==> src/rtl/ps2_scan_receiver.sv <==
// PS/2 device-to-host frame receiver.
// Brings the raw PS/2 clock and data pins into the Clk domain and deserialises
// 11-bit frames: start, 8 data bits LSB first, odd parity, stop.
// A watchdog discards any frame that stalls. E0 (extended) and F0 (break)
// prefix bytes are folded into flags, and one qualified scan code is emitted
// for each key event. The break flag appears on the key_release output.
module ps2_scan_receiver #(
  parameter int SYNC_STAGES    = 2,
  parameter int TIMEOUT_CYCLES = 50000,
  parameter int CNT_W          = 16
) (
  input  logic       Clk,
  input  logic       Reset,
  input  logic       psClk,
  input  logic       psData,
  output logic [7:0] scan_code,
  output logic       extended,
  output logic       key_release,
  output logic       code_valid,
  output logic       frame_err
);

  typedef enum logic [1:0] {
    S_IDLE,
    S_DATA,
    S_PARITY,
    S_STOP
  } state_t;

  localparam logic [CNT_W-1:0] WD_LAST = CNT_W'(TIMEOUT_CYCLES - 1);

  // Reset: asserted asynchronously, released synchronously.
  logic [1:0] rst_sync;
  logic       rst;

  // Synchronisers and the delayed clock sample used for edge detection.
  logic [SYNC_STAGES-1:0] clk_sync;
  logic [SYNC_STAGES-1:0] data_sync;
  logic                   clk_last;
  logic                   sync_clk;
  logic                   sync_data;
  logic                   fall;

  // Frame state.
  state_t           state;
  state_t           state_d;
  logic [7:0]       shreg;
  logic [2:0]       bit_cnt;
  logic [CNT_W-1:0] wd_cnt;
  logic             par_ok;
  logic             ext_pend;
  logic             rel_pend;

  // Per-cycle strobes from the FSM.
  logic start;
  logic shift_en;
  logic par_en;
  logic stop_en;
  logic timeout;
  logic frame_good;
  logic is_e0;
  logic is_f0;
  logic emit;
  logic drop;

  // Stretch the external reset so its release is aligned to Clk.
  always_ff @(posedge Clk or posedge Reset) begin
    if (Reset) begin
      rst_sync <= '1;
    end else begin
      rst_sync <= {rst_sync[0], 1'b0};
    end
  end

  assign rst = rst_sync[1];

  // Pin synchronisers; reset to 1 so the idle-high bus gives no false edge on release.
  always_ff @(posedge Clk or posedge rst) begin
    if (rst) begin
      clk_sync  <= '1;
      data_sync <= '1;
      clk_last  <= 1'b1;
    end else begin
      clk_sync  <= {clk_sync[SYNC_STAGES-2:0], psClk};
      data_sync <= {data_sync[SYNC_STAGES-2:0], psData};
      clk_last  <= clk_sync[SYNC_STAGES-1];
    end
  end

  assign sync_clk  = clk_sync[SYNC_STAGES-1];
  assign sync_data = data_sync[SYNC_STAGES-1];
  assign fall      = clk_last & ~sync_clk;

  // The watchdog only matters inside a frame; a fall in the expiry cycle is lost.
  assign timeout = (state != S_IDLE) && (wd_cnt == WD_LAST);

  // Frame state register.
  always_ff @(posedge Clk or posedge rst) begin
    if (rst) begin
      state <= S_IDLE;
    end else begin
      state <= state_d;
    end
  end

  // Next-state logic and per-bit strobes, advancing once per psClk falling edge.
  always_comb begin
    state_d  = state;
    start    = 1'b0;
    shift_en = 1'b0;
    par_en   = 1'b0;
    stop_en  = 1'b0;
    if (timeout) begin
      state_d = S_IDLE;
    end else if (fall) begin
      case (state)
        S_IDLE: begin
          // A falling edge with data high is not a start bit; ignore it.
          if (!sync_data) begin
            state_d = S_DATA;
            start   = 1'b1;
          end
        end
        S_DATA: begin
          shift_en = 1'b1;
          if (bit_cnt == 3'd7) begin
            state_d = S_PARITY;
          end
        end
        S_PARITY: begin
          par_en  = 1'b1;
          state_d = S_STOP;
        end
        S_STOP: begin
          stop_en = 1'b1;
          state_d = S_IDLE;
        end
        default: state_d = S_IDLE;
      endcase
    end
  end

  assign frame_good = stop_en & sync_data & par_ok;
  assign is_e0      = (shreg == 8'hE0);
  assign is_f0      = (shreg == 8'hF0);
  assign emit       = frame_good & ~is_e0 & ~is_f0;
  assign drop       = (stop_en & ~(sync_data & par_ok)) | timeout;

  // Shift register, bit counter, parity latch and watchdog.
  always_ff @(posedge Clk or posedge rst) begin
    if (rst) begin
      shreg   <= '0;
      bit_cnt <= '0;
      par_ok  <= 1'b0;
      wd_cnt  <= '0;
    end else begin
      if (start) begin
        bit_cnt <= '0;
      end else if (shift_en) begin
        bit_cnt <= bit_cnt + 3'd1;
      end
      if (shift_en) begin
        shreg <= {sync_data, shreg[7:1]};
      end
      if (par_en) begin
        par_ok <= ^{shreg, sync_data};
      end
      if ((state == S_IDLE) || fall) begin
        wd_cnt <= '0;
      end else begin
        wd_cnt <= wd_cnt + CNT_W'(1);
      end
    end
  end

  // Prefix flags survive idle time and are consumed by a data byte or an error.
  always_ff @(posedge Clk or posedge rst) begin
    if (rst) begin
      ext_pend <= 1'b0;
      rel_pend <= 1'b0;
    end else if (drop || emit) begin
      ext_pend <= 1'b0;
      rel_pend <= 1'b0;
    end else if (frame_good) begin
      if (is_e0) begin
        ext_pend <= 1'b1;
      end
      if (is_f0) begin
        rel_pend <= 1'b1;
      end
    end
  end

  // Output registers: one-cycle strobes plus scan code fields held until the next event.
  always_ff @(posedge Clk or posedge rst) begin
    if (rst) begin
      scan_code   <= '0;
      extended    <= 1'b0;
      key_release <= 1'b0;
      code_valid  <= 1'b0;
      frame_err   <= 1'b0;
    end else begin
      code_valid <= emit;
      frame_err  <= drop;
      if (emit) begin
        scan_code   <= shreg;
        extended    <= ext_pend;
        key_release <= rel_pend;
      end
    end
  end

endmodule

==> config.mk <==
export PLATFORM = asap7
export DESIGN_NAME = ps2_scan_receiver
export DESIGN_NICKNAME = d
export VERILOG_FILES = /design/src/rtl/ps2_scan_receiver.sv
export SDC_FILE = /design/constraint.sdc
export NUM_CORES = 1
export LEC_CHECK = 0
export ABC_CLOCK_PERIOD_IN_PS = 1006
export BUFFER_PORTS_ARGS = -buffer_cell BUFx4_ASAP7_75t_R
export CELL_PAD_IN_SITES_DETAIL_PLACEMENT = 1
export CELL_PAD_IN_SITES_GLOBAL_PLACEMENT = 2
export CORE_AREA = 2.5 2.5 11.6 11.8
export CORNER = TC
export DETAILED_ROUTE_END_ITERATION = 10
export DIE_AREA = 0 0 14.1 14.3
export PLACE_DENSITY = 0.88
export SETUP_SLACK_MARGIN = 15.0
export SKIP_CTS_REPAIR_TIMING = 1
export SYNTH_ARGS = -nofsm -noshare
export SYNTH_HDL_FRONTEND = slang
export SYNTH_SLANG_ARGS = --single-unit
==> constraint.sdc <==
# times in ps, capacitances in fF
create_clock -name Clk -period 1006 [get_ports Clk]
set_clock_uncertainty 20 [all_clocks]
set_input_delay 100.6 -clock Clk [delete_from_list [all_inputs] [get_ports Clk]]
set_output_delay 100.6 -clock Clk [all_outputs]
set_load 0.5 [all_outputs]
==> results of run 1 <==
==> stage by stage <==
stage / worst slack (ps) / utilization / std cells
CTS: 629 / 0.518 / 361
detailed placement: 635 / 0.506 / 353
global route: 618 / 0.518 / 361
global placement: 641 / 0.506 / 353
floorplan: 670 / - / 277
finish: 626 / 0.518 / 361
==> layout make-up <==
| class | instances | area [um^2] |
|---|---|---|
| fillers | 561 | 38.8 |
| flip-flops and latches | 51 | 19.3 |
| inverters | 34 | 1.50 |
| repair buffers | 16 | 1.62 |
| tie cells | 52 | 2.27 |
| well taps | 66 | 1.92 |
| multi-input cells | 134 | 14.0 |
| clock buffers | 8 | 0.977 |
==> cells in the mapped netlist (all sizes together) <==
library cell / count / share of area
OA21: 11 / 0.032
OR2: 7 / 0.017
AOI21: 12 / 0.039
XNOR2: 8 / 0.036
OR5: 5 / 0.017
AO22: 2 / 0.0074
INV: 34 / 0.042
OA211: 1 / 0.0033
DFFASRHQN: 51 / 0.54
AND3: 25 / 0.062
AND4: 1 / 0.0029
TIEHI: 1 / 0.0012
BUF: 6 / 0.018
AND5: 1 / 0.0033
TIELO: 1 / 0.0012
AO21: 2 / 0.0049
XOR2: 5 / 0.023
OAI21: 8 / 0.026
AND2: 9 / 0.024
OR3: 8 / 0.020
NOR2: 3 / 0.0074
OR4: 6 / 0.017
NAND2: 19 / 0.048
AO32: 1 / 0.0033
==> worst min-delay path by stage <==
stage                     cells after the start                      to  slack [ps]
after global placement                        1  data_sync[1]$_DFF_PP1_          27
after CTS                                     1  data_sync[0]$_DFF_PP1_          21
after floorplan                               1   clk_sync[1]$_DFF_PP1_          27
after detailed placement                      1  data_sync[1]$_DFF_PP1_          27
final                                         1  data_sync[0]$_DFF_PP1_          23
after global routing                          1  data_sync[0]$_DFF_PP1_          18
==> cells by family after synthesis <==
kind of cell | Yosys count | synth area share
compound gates | 37 | 0.116
xor+xnor | 13 | 0.0587
buf+inv | 40 | 0.0599
flops | 51 | 0.544
other cells | 2 | 0.00246
simple gates | 84 | 0.218
==> metal layers <==
metal	vias to the layer above	part of all wire	track usage
M3	59	0.48	0.0662
M4	13	0.047	0.0105
M1	827	-	-
M5	0	0.012	0.00822
M7	-	0	0
M6	0	0	0
M2	1221	0.46	0.0853
==> cell usage in the layout, fill, tap and decap left out, drive strengths merged <==
cell        n
NAND2      19
AND3       25
OR5         5
TIELO       1
BUF        24
INV        34
AND5        1
OR3         8
OA21       11
XOR2        5
OA211       1
AOI21      12
AO22        2
OAI21       8
AND4        1
AO21        2
AND2        9
DFFASRHQN  51
OR4         6
NOR2        3
XNOR2       8
AO32        1
TIEHI      51
OR2         7
==> critical path, cell delays in order, from the launching register on <==
cell and delay, ps:
DFFASRHQNx1 88, OR4x1 52, OR5x2 70, OA21x2 46
NAND2x2 48, AND3x1 35
==> report_power, final <==
group / switching [W] / leakage (nW) / internal [W]
clock: 0.0000185 / 1.26 / 0.0000176
combinational: 0.0000238 / 19.2 / 0.0000357
sequential: 0.0000158 / 8.19 / 0.0000611
total: 0.0000581 / 28.6 / 0.000114
==> state kept, by name, indices dropped and copies added, names as in the netlist, 2 cells and up <==
register / count
clk_sync: 2
rst_sync: 2
data_sync: 2
wd_cnt: 16
bit_cnt: 3
scan_code: 8
shreg: 8
state: 2
==> impl_metrics.toml, run 1 <==
[placed_design]
dp_hpwl_um = 428
io_buffers = 15
globalplace.congestion = 0.518
place_area_um2 = 40.6

[final_layout]
area_growth_pct = 17.1
final_area_um2 = 41.6
nets = 298
drive_above_1_share = 0.231
n_antenna_cell = 0

[synth]
ys_warn_count = 1
syn_inst = 227
synth_seq_cells = 51
synthesis.area_um2 = 35.5
syn_avg_cell_area_um2 = 0.156
ys_seq_area_frac = 0.544
synth.distinct_cells = 31

[die]
die_area_um2 = 202
io_pins = 16
fp.dieW_um = 14.1
std_cell_rows = 33
start_util = 0.442
fp.dieH_um = 14.3
core_area_um2 = 80.4

[worst_setup_path]
timing.reg2reg.setup_slack_ps = 626
worstPathRequired_ps = 1027
reg2reg_depth = 5
worst_r2r_startpoint = "wd_cnt[0]$_DFF_PP0_"
r2r_end = "rel_pend$_DFFE_PP0P_"
end_kind = "register"
crit_arrival_ps = 401
setup.worst_path.class = "reg2reg"
path_max_fanout = 13
critPathLaunch = "wd_cnt[0]$_DFF_PP0_"
critPathLaunchType = "register"
cp-endpoint = "rel_pend$_DFFE_PP0P_"

[timing]
finalCritPeriodShare = 0.377
finalSetupViolCount = 0
fin_crit_ps = 380
slew_headroom = 0.557
rsz0062_at_grt = "no"
max_freq_mhz = 2630
slew_viol_final = 0
tightest_slew_ps = 142
whs_ps = 23.0
setup_tns_ps = 0
hold_violations = 0

[route]
vias_per_cell = 5.87
route.vias.total = 2120
m2_length_um = 261
wl_m3_um = 273
wl_m4_um = 27
drt_wl_total_um = 569
firstDrtPassIters = 2
drtAntennaViolNets = 0
drt_first_iter_violations = 66
drc_errors = 0
avgRoutedWirePerCell_um = 1.58

[global_route]
grt_usage = 0.0350
grt_pass1_vias = 1959
grt_max_degree = 36
grt_first_pass_wirelength_um = 945
overflow = 0

[pwr]
total_leakage_power_nw = 28.6
p_per_area_mw_per_mm2 = 4150
vdd.ir_drop.worst_v = 0.00103
p_total_w = 0.000172

[cts]
cts-root-buf = "BUFx2"
htree_levels = 2
cts_sinks = 51
clk_latency_ps = 58
clock_path_buffers = 2
numCtsBuffers = 5
path_clk_slew_ps = 44
tritoncts = "built"

[job]
maxCapViolCount = 0

[min_path]
min_from = "psData"
hp-class = "in2reg"

[status]
outcome = "completed"
Note: power is estimated with default switching activity, not from simulation.
==> run 2, diff against run 1 <==
ABC_AREA = 1   (was unset)
ABC_CLOCK_PERIOD_IN_PS = 330   (was 1006)
CORE_AREA = 2.5 2.5 13.1 13.3   (was 2.5 2.5 11.6 11.8)
DIE_AREA = 0 0 15.6 15.8   (was 0 0 14.1 14.3)
PLACE_DENSITY = 0.83   (was 0.88)
clock period = 330 ps   (was 1006 ps; I/O delays follow)
==> impl_metrics.toml, run 2 <==
[status]
outcome = "completed"

[worst_setup_path]
crit_arrival_ps = 324
r2r_end = "wd_cnt[13]$_DFF_PP0_"
timing.reg2reg.setup_slack_ps = 30
worstPathRequired_ps = 354
critPathLaunchType = "register"
end_kind = "register"
worst_r2r_startpoint = "wd_cnt[4]$_DFF_PP0_"
reg2reg_depth = 7
path_max_fanout = 5
setup.worst_path.class = "reg2reg"

[route]
route.vias.total = 2518
drt_first_iter_violations = 57
m2_length_um = 277
vias_per_cell = 5.46
avgRoutedWirePerCell_um = 1.56
firstDrtPassIters = 3
topRoutingLayerUsed = "M5"
wl_m3_um = 396
drt_wl_total_um = 720
drc_errors = 0
wl_m4_um = 35
drtAntennaViolNets = 0

[global_route]
overflow = 0
grt_usage = 0.0363
grt_max_degree = 27
grt_first_pass_wirelength_um = 1190
grt_pass1_vias = 2494

[die]
start_util = 0.376
io_pins = 16
std_cell_rows = 39
core_area_um2 = 111
die_area_um2 = 246
fp.dieW_um = 15.6
fp.dieH_um = 15.8

[cts]
clock_path_buffers = 2
cts-root-buf = "BUFx2"
cts_sinks = 51
path_clk_slew_ps = 51
numCtsBuffers = 5
htree_levels = 2
clk_latency_ps = 61
tritoncts = "built"

[pwr]
total_leakage_power_nw = 33.9
cell_internal_pwr_w = 0.000392
pwr-share-comb = 0.451
pwr-share-seq = 0.398
p_sw_frac = 0.392
p_sw_w = 0.000253
p_total_w = 0.000645
p_per_area_mw_per_mm2 = 13000
p_clk_frac = 0.150
vdd.ir_drop.worst_v = 0.00602

[timing]
fin_crit_ps = 300
finalCritPeriodShare = 0.910
tightest_slew_ps = 83.6
rsz0062_at_grt = "no"
slew_viol_final = 0
setup_tns_ps = 0
worst_slack_ps = 29.6
slew_headroom = 0.739
hold_violations = 0
max_freq_mhz = 3330
finalSetupViolCount = 0

[synth]
ys.flop_type = "DFFASRHQNx1"
syn_inst = 293
synth.top_cells.by_count = "51 x DFFASRHQNx1, 47 x INVx1, 45 x NOR2x1, 30 x NAND2x1, 20 x AOI21x1"
synth_area_leader_cell = "DFFASRHQNx1"
synthesis.area_um2 = 41.7
synth.top_cell.area_share = 0.463
async_flop_share = 1.00
syn_avg_cell_area_um2 = 0.142
synth.area.top_cells = "DFFASRHQNx1 46%, NOR2x1 9.4%, NAND2x1 6.3%"
synth_most_common_cell = "DFFASRHQNx1"
ys_seq_area_frac = 0.463
ys_warn_count = 1
synth_seq_cells = 51
synth.distinct_cells = 30

[final_layout]
final_cell_mix = "51 x DFFASRHQNx1, 51 x TIEHIx1, 47 x INVx1"
regArea_um2 = 19.3
nFillCells = 733
drive_above_1_share = 0.251
reg_top3 = "wd_cnt (16), scan_code (8), shreg (8)"
final_area_um2 = 49.8
n_antenna_cell = 0
top_register = "wd_cnt"
largest_reg_flops = 16
multi_input_area_um2 = 19.1
nets = 386
area_growth_pct = 19.3

[placed_design]
io_buffers = 15
post-place-ws_ps = 33.3
place_area_um2 = 47.5
dp_hpwl_um = 565
globalplace.congestion = 0.509

[job]
maxCapViolCount = 0

[min_path]
hp-class = "in2async"
==> run 2: worst max-delay path by stage <==
stage                                     from                      to  slack, ps  cells after the start
after floorplan           wd_cnt[11]$_DFF_PP0_  bit_cnt[2]$_DFFE_PP0P_         43                      8
after global placement    wd_cnt[10]$_DFF_PP0_  bit_cnt[1]$_DFFE_PP0P_         36                      7
after detailed placement  wd_cnt[10]$_DFF_PP0_  bit_cnt[2]$_DFFE_PP0P_         33                      7
after CTS                  wd_cnt[0]$_DFF_PP0_    shreg[6]$_DFFE_PP0P_         27                      6
after global routing       wd_cnt[4]$_DFF_PP0_    wd_cnt[13]$_DFF_PP0_         16                      7
final                      wd_cnt[4]$_DFF_PP0_    wd_cnt[13]$_DFF_PP0_         30                      7
==> run 2: area by class of cell <==
type                    count  share of cell area
clock buffers               6              0.0114
clock inverters             2             0.00849
inverters                  53              0.0489
multi-input cells         182               0.384
flip-flops and latches     51               0.388
well taps                  78              0.0457
tie cells                  52              0.0457
repair buffers             37              0.0671
==> run 2: cell families (layout without fill, tap and decap cells) <==
group / count (synthesis) / after routing / synth area share
AND/OR/NAND/NOR: 125 / 125 / 0.298
AO/OA/AOI/OAI: 48 / 48 / 0.126
flip-flops: 51 / 51 / 0.463
other: 2 / 52 / 0.00210
XOR/XNOR: 9 / 9 / 0.0346
buffers and inverters: 58 / 98 / 0.0761
==> run 2: critical path, stage by stage, from the launching register on <==
cell	delay (ps)
DFFASRHQNx1	80
INVx1	27
NAND3x1	29
NOR2x1	26
NAND2x1	35
NOR2x2	26
AO21x1	29
NOR2x1	10
==> run 2: metrics by stage <==
step                std cells   util  hold WS, ps
floorplan                 343      -       -0.967
global placement          437  0.429         25.5
detailed placement        437  0.429         25.7
CTS                       445  0.437        -52.1
global route              461  0.449         8.12
finish                    461  0.449         13.8
==> run 2: power by group through the flow <==
stage	clock (W)	combinational [W]	sequential [W]
floorplan	0	0.000240	0.000259
global placement	0	0.000286	0.000263
detailed placement	0	0.000289	0.000264
CTS	0.000100	0.000290	0.000258
global route	0.000105	0.000309	0.000262
finish	0.0000971	0.000291	0.000257
==> run 2: routing by layer <==
layer | vias up | global-route usage
M7 | - | 0
M6 | 0 | 0
M5 | 0 | 0.00781
M4 | 16 | 0.0125
M3 | 50 | 0.0830
M2 | 1430 | 0.0714
M1 | 1022 | -
==> run 3, diff against run 2 <==
ABC_AREA = unset   (was 1)
CORE_AREA = 2.5 2.5 12.3 12.5   (was 2.5 2.5 13.1 13.3)
DIE_AREA = 0 0 14.8 15   (was 0 0 15.6 15.8)
PLACE_DENSITY = 0.81   (was 0.83)
==> impl_metrics.toml, run 3 (synthesis results as in run 1) <==
[route]
drc_errors = 0
wl_m4_um = 26
drt_wl_total_um = 610
route.vias.total = 2318
drtAntennaViolNets = 0
firstDrtPassIters = 3
wl_m3_um = 299
vias_per_cell = 5.68
m2_length_um = 275
avgRoutedWirePerCell_um = 1.50
drt_first_iter_violations = 32

[die]
start_util = 0.376
io_pins = 16
die_area_um2 = 222
core_area_um2 = 94.5
fp.dieH_um = 15
fp.dieW_um = 14.8
std_cell_rows = 36

[final_layout]
regArea_um2 = 19.3
finalNonFillerCells = 408
nets = 339
area_growth_pct = 27.3
reg_top3 = "wd_cnt (16), scan_code (8), shreg (8)"
final_area_um2 = 45.2
largest_reg_flops = 16
drive_above_1_share = 0.327
nFillCells = 610
final_cell_mix = "51 x DFFASRHQNx1, 51 x TIEHIx1, 33 x INVx1"
top_register = "wd_cnt"
multi_input_area_um2 = 14.3
n_antenna_cell = 0

[cts]
path_clk_slew_ps = 48
cts-root-buf = "BUFx2"
htree_levels = 2
numCtsBuffers = 5
clock_path_buffers = 2
tritoncts = "built"
clk_latency_ps = 59
cts_sinks = 51

[timing]
finalSetupViolCount = 0
worst_slack_ps = 12.4
slew_viol_final = 0
max_freq_mhz = 3150
hold_violations = 0
slew_headroom = 0.454
tightest_slew_ps = 175
finalCritPeriodShare = 0.962
fin_crit_ps = 318
rsz0062_at_grt = "yes"

[global_route]
grt_max_degree = 25
overflow = 0
grt_first_pass_wirelength_um = 1020
grt_usage = 0.0343
grt_pass1_vias = 2115

[placed_design]
dp_hpwl_um = 463
place_area_um2 = 42.6
io_buffers = 15
dp_cells = 377
globalplace.congestion = 0.525
post-place-ws_ps = 14.7

[job]
maxCapViolCount = 0

[pwr]
total_leakage_power_nw = 35.0
cell_internal_pwr_w = 0.000337
pwr-share-comb = 0.424
p_sw_w = 0.000189
pwr-share-seq = 0.423
p_per_area_mw_per_mm2 = 11600
p_clk_frac = 0.153
vdd.ir_drop.worst_v = 0.00358
p_sw_frac = 0.359
p_total_w = 0.000526

[worst_setup_path]
setup.worst_path.class = "reg2reg"
critPathLaunchType = "register"
path_max_fanout = 8
worst_r2r_startpoint = "wd_cnt[2]$_DFF_PP0_"
worstPathRequired_ps = 353
crit_arrival_ps = 341
r2r_end = "scan_code[0]$_DFFE_PP0P_"
timing.reg2reg.setup_slack_ps = 12
critPathLaunch = "wd_cnt[2]$_DFF_PP0_"
end_kind = "register"
reg2reg_depth = 6

[min_path]
min_from = "psData"
min_path_cells = 4
hold_end = "data_sync[0]$_DFF_PP1_"
hp-class = "in2reg"

[status]
outcome = "completed"
-- run 3: cell types whose count changed in the layout (fill, tap and decap cells not counted), sizes merged, moves of 9 or more --
cell	before	now
AO21	11	2
NAND2	33	19
NOR2	53	3
AND3	13	25
INV	54	37
BUF	43	61
-- run 3: final cells by class --
type	instances	share of cell area
clock buffers	5	0.00806
clock inverters	3	0.00516
inverters	34	0.0332
multi-input cells	135	0.315
flip-flops and latches	51	0.428
well taps	72	0.0465
tie cells	52	0.0503
repair buffers	56	0.114
-- run 3: power groups by stage --
stage	logic, W	registers (W)	clock network (W)
2_1_floorplan	0.000166	0.000232	0
3_3_place_gp	0.000212	0.000228	0
3_5_place_dp	0.000215	0.000228	0
4_1_cts	0.000215	0.000223	0.0000823
5_1_grt	0.000236	0.000226	0.0000876
6_report	0.000223	0.000222	0.0000802
-- run 3: layer usage --
layer	GRT usage	share of wire	vias up
M6	0	0	0
M1	-	-	911
M5	0.00680	0.013	0
M2	0.0844	0.45	1340
M4	0.0117	0.043	8
M7	0	0	-
M3	0.0641	0.49	59
-- run 3: worst max path at each step --
| stage | slack (ps) | end |
|---|---|---|
| after floorplan | -6 | wd_cnt[15]$_DFF_PP0_ |
| after global placement | 20 | bit_cnt[0]$_DFFE_PP0P_ |
| after detailed placement | 15 | bit_cnt[0]$_DFFE_PP0P_ |
| after CTS | 5 | ext_pend$_DFFE_PP0P_ |
| after global routing | 4 | scan_code[2]$_DFFE_PP0P_ |
| final | 12 | scan_code[0]$_DFFE_PP0P_ |
-- run 3: stage by stage --
stage	utilization	setup TNS, ps	hold WS (ps)
6_report	0.478	0	4.92
5_1_grt	0.478	0	-0.0688
4_1_cts	0.457	0	-48.5
3_5_place_dp	0.451	0	25.5
3_3_place_gp	0.451	0	25.2
2_1_floorplan	-	-6.17	-0.967
-- run 3: worst max-delay path: stages, from the launching register on --
cell and delay, ps:
DFFASRHQNx1 75, OR4x1 46, OR5x2 63, OA21x2 39, BUFx6f 25, AND3x1 19
AOI21x1 13
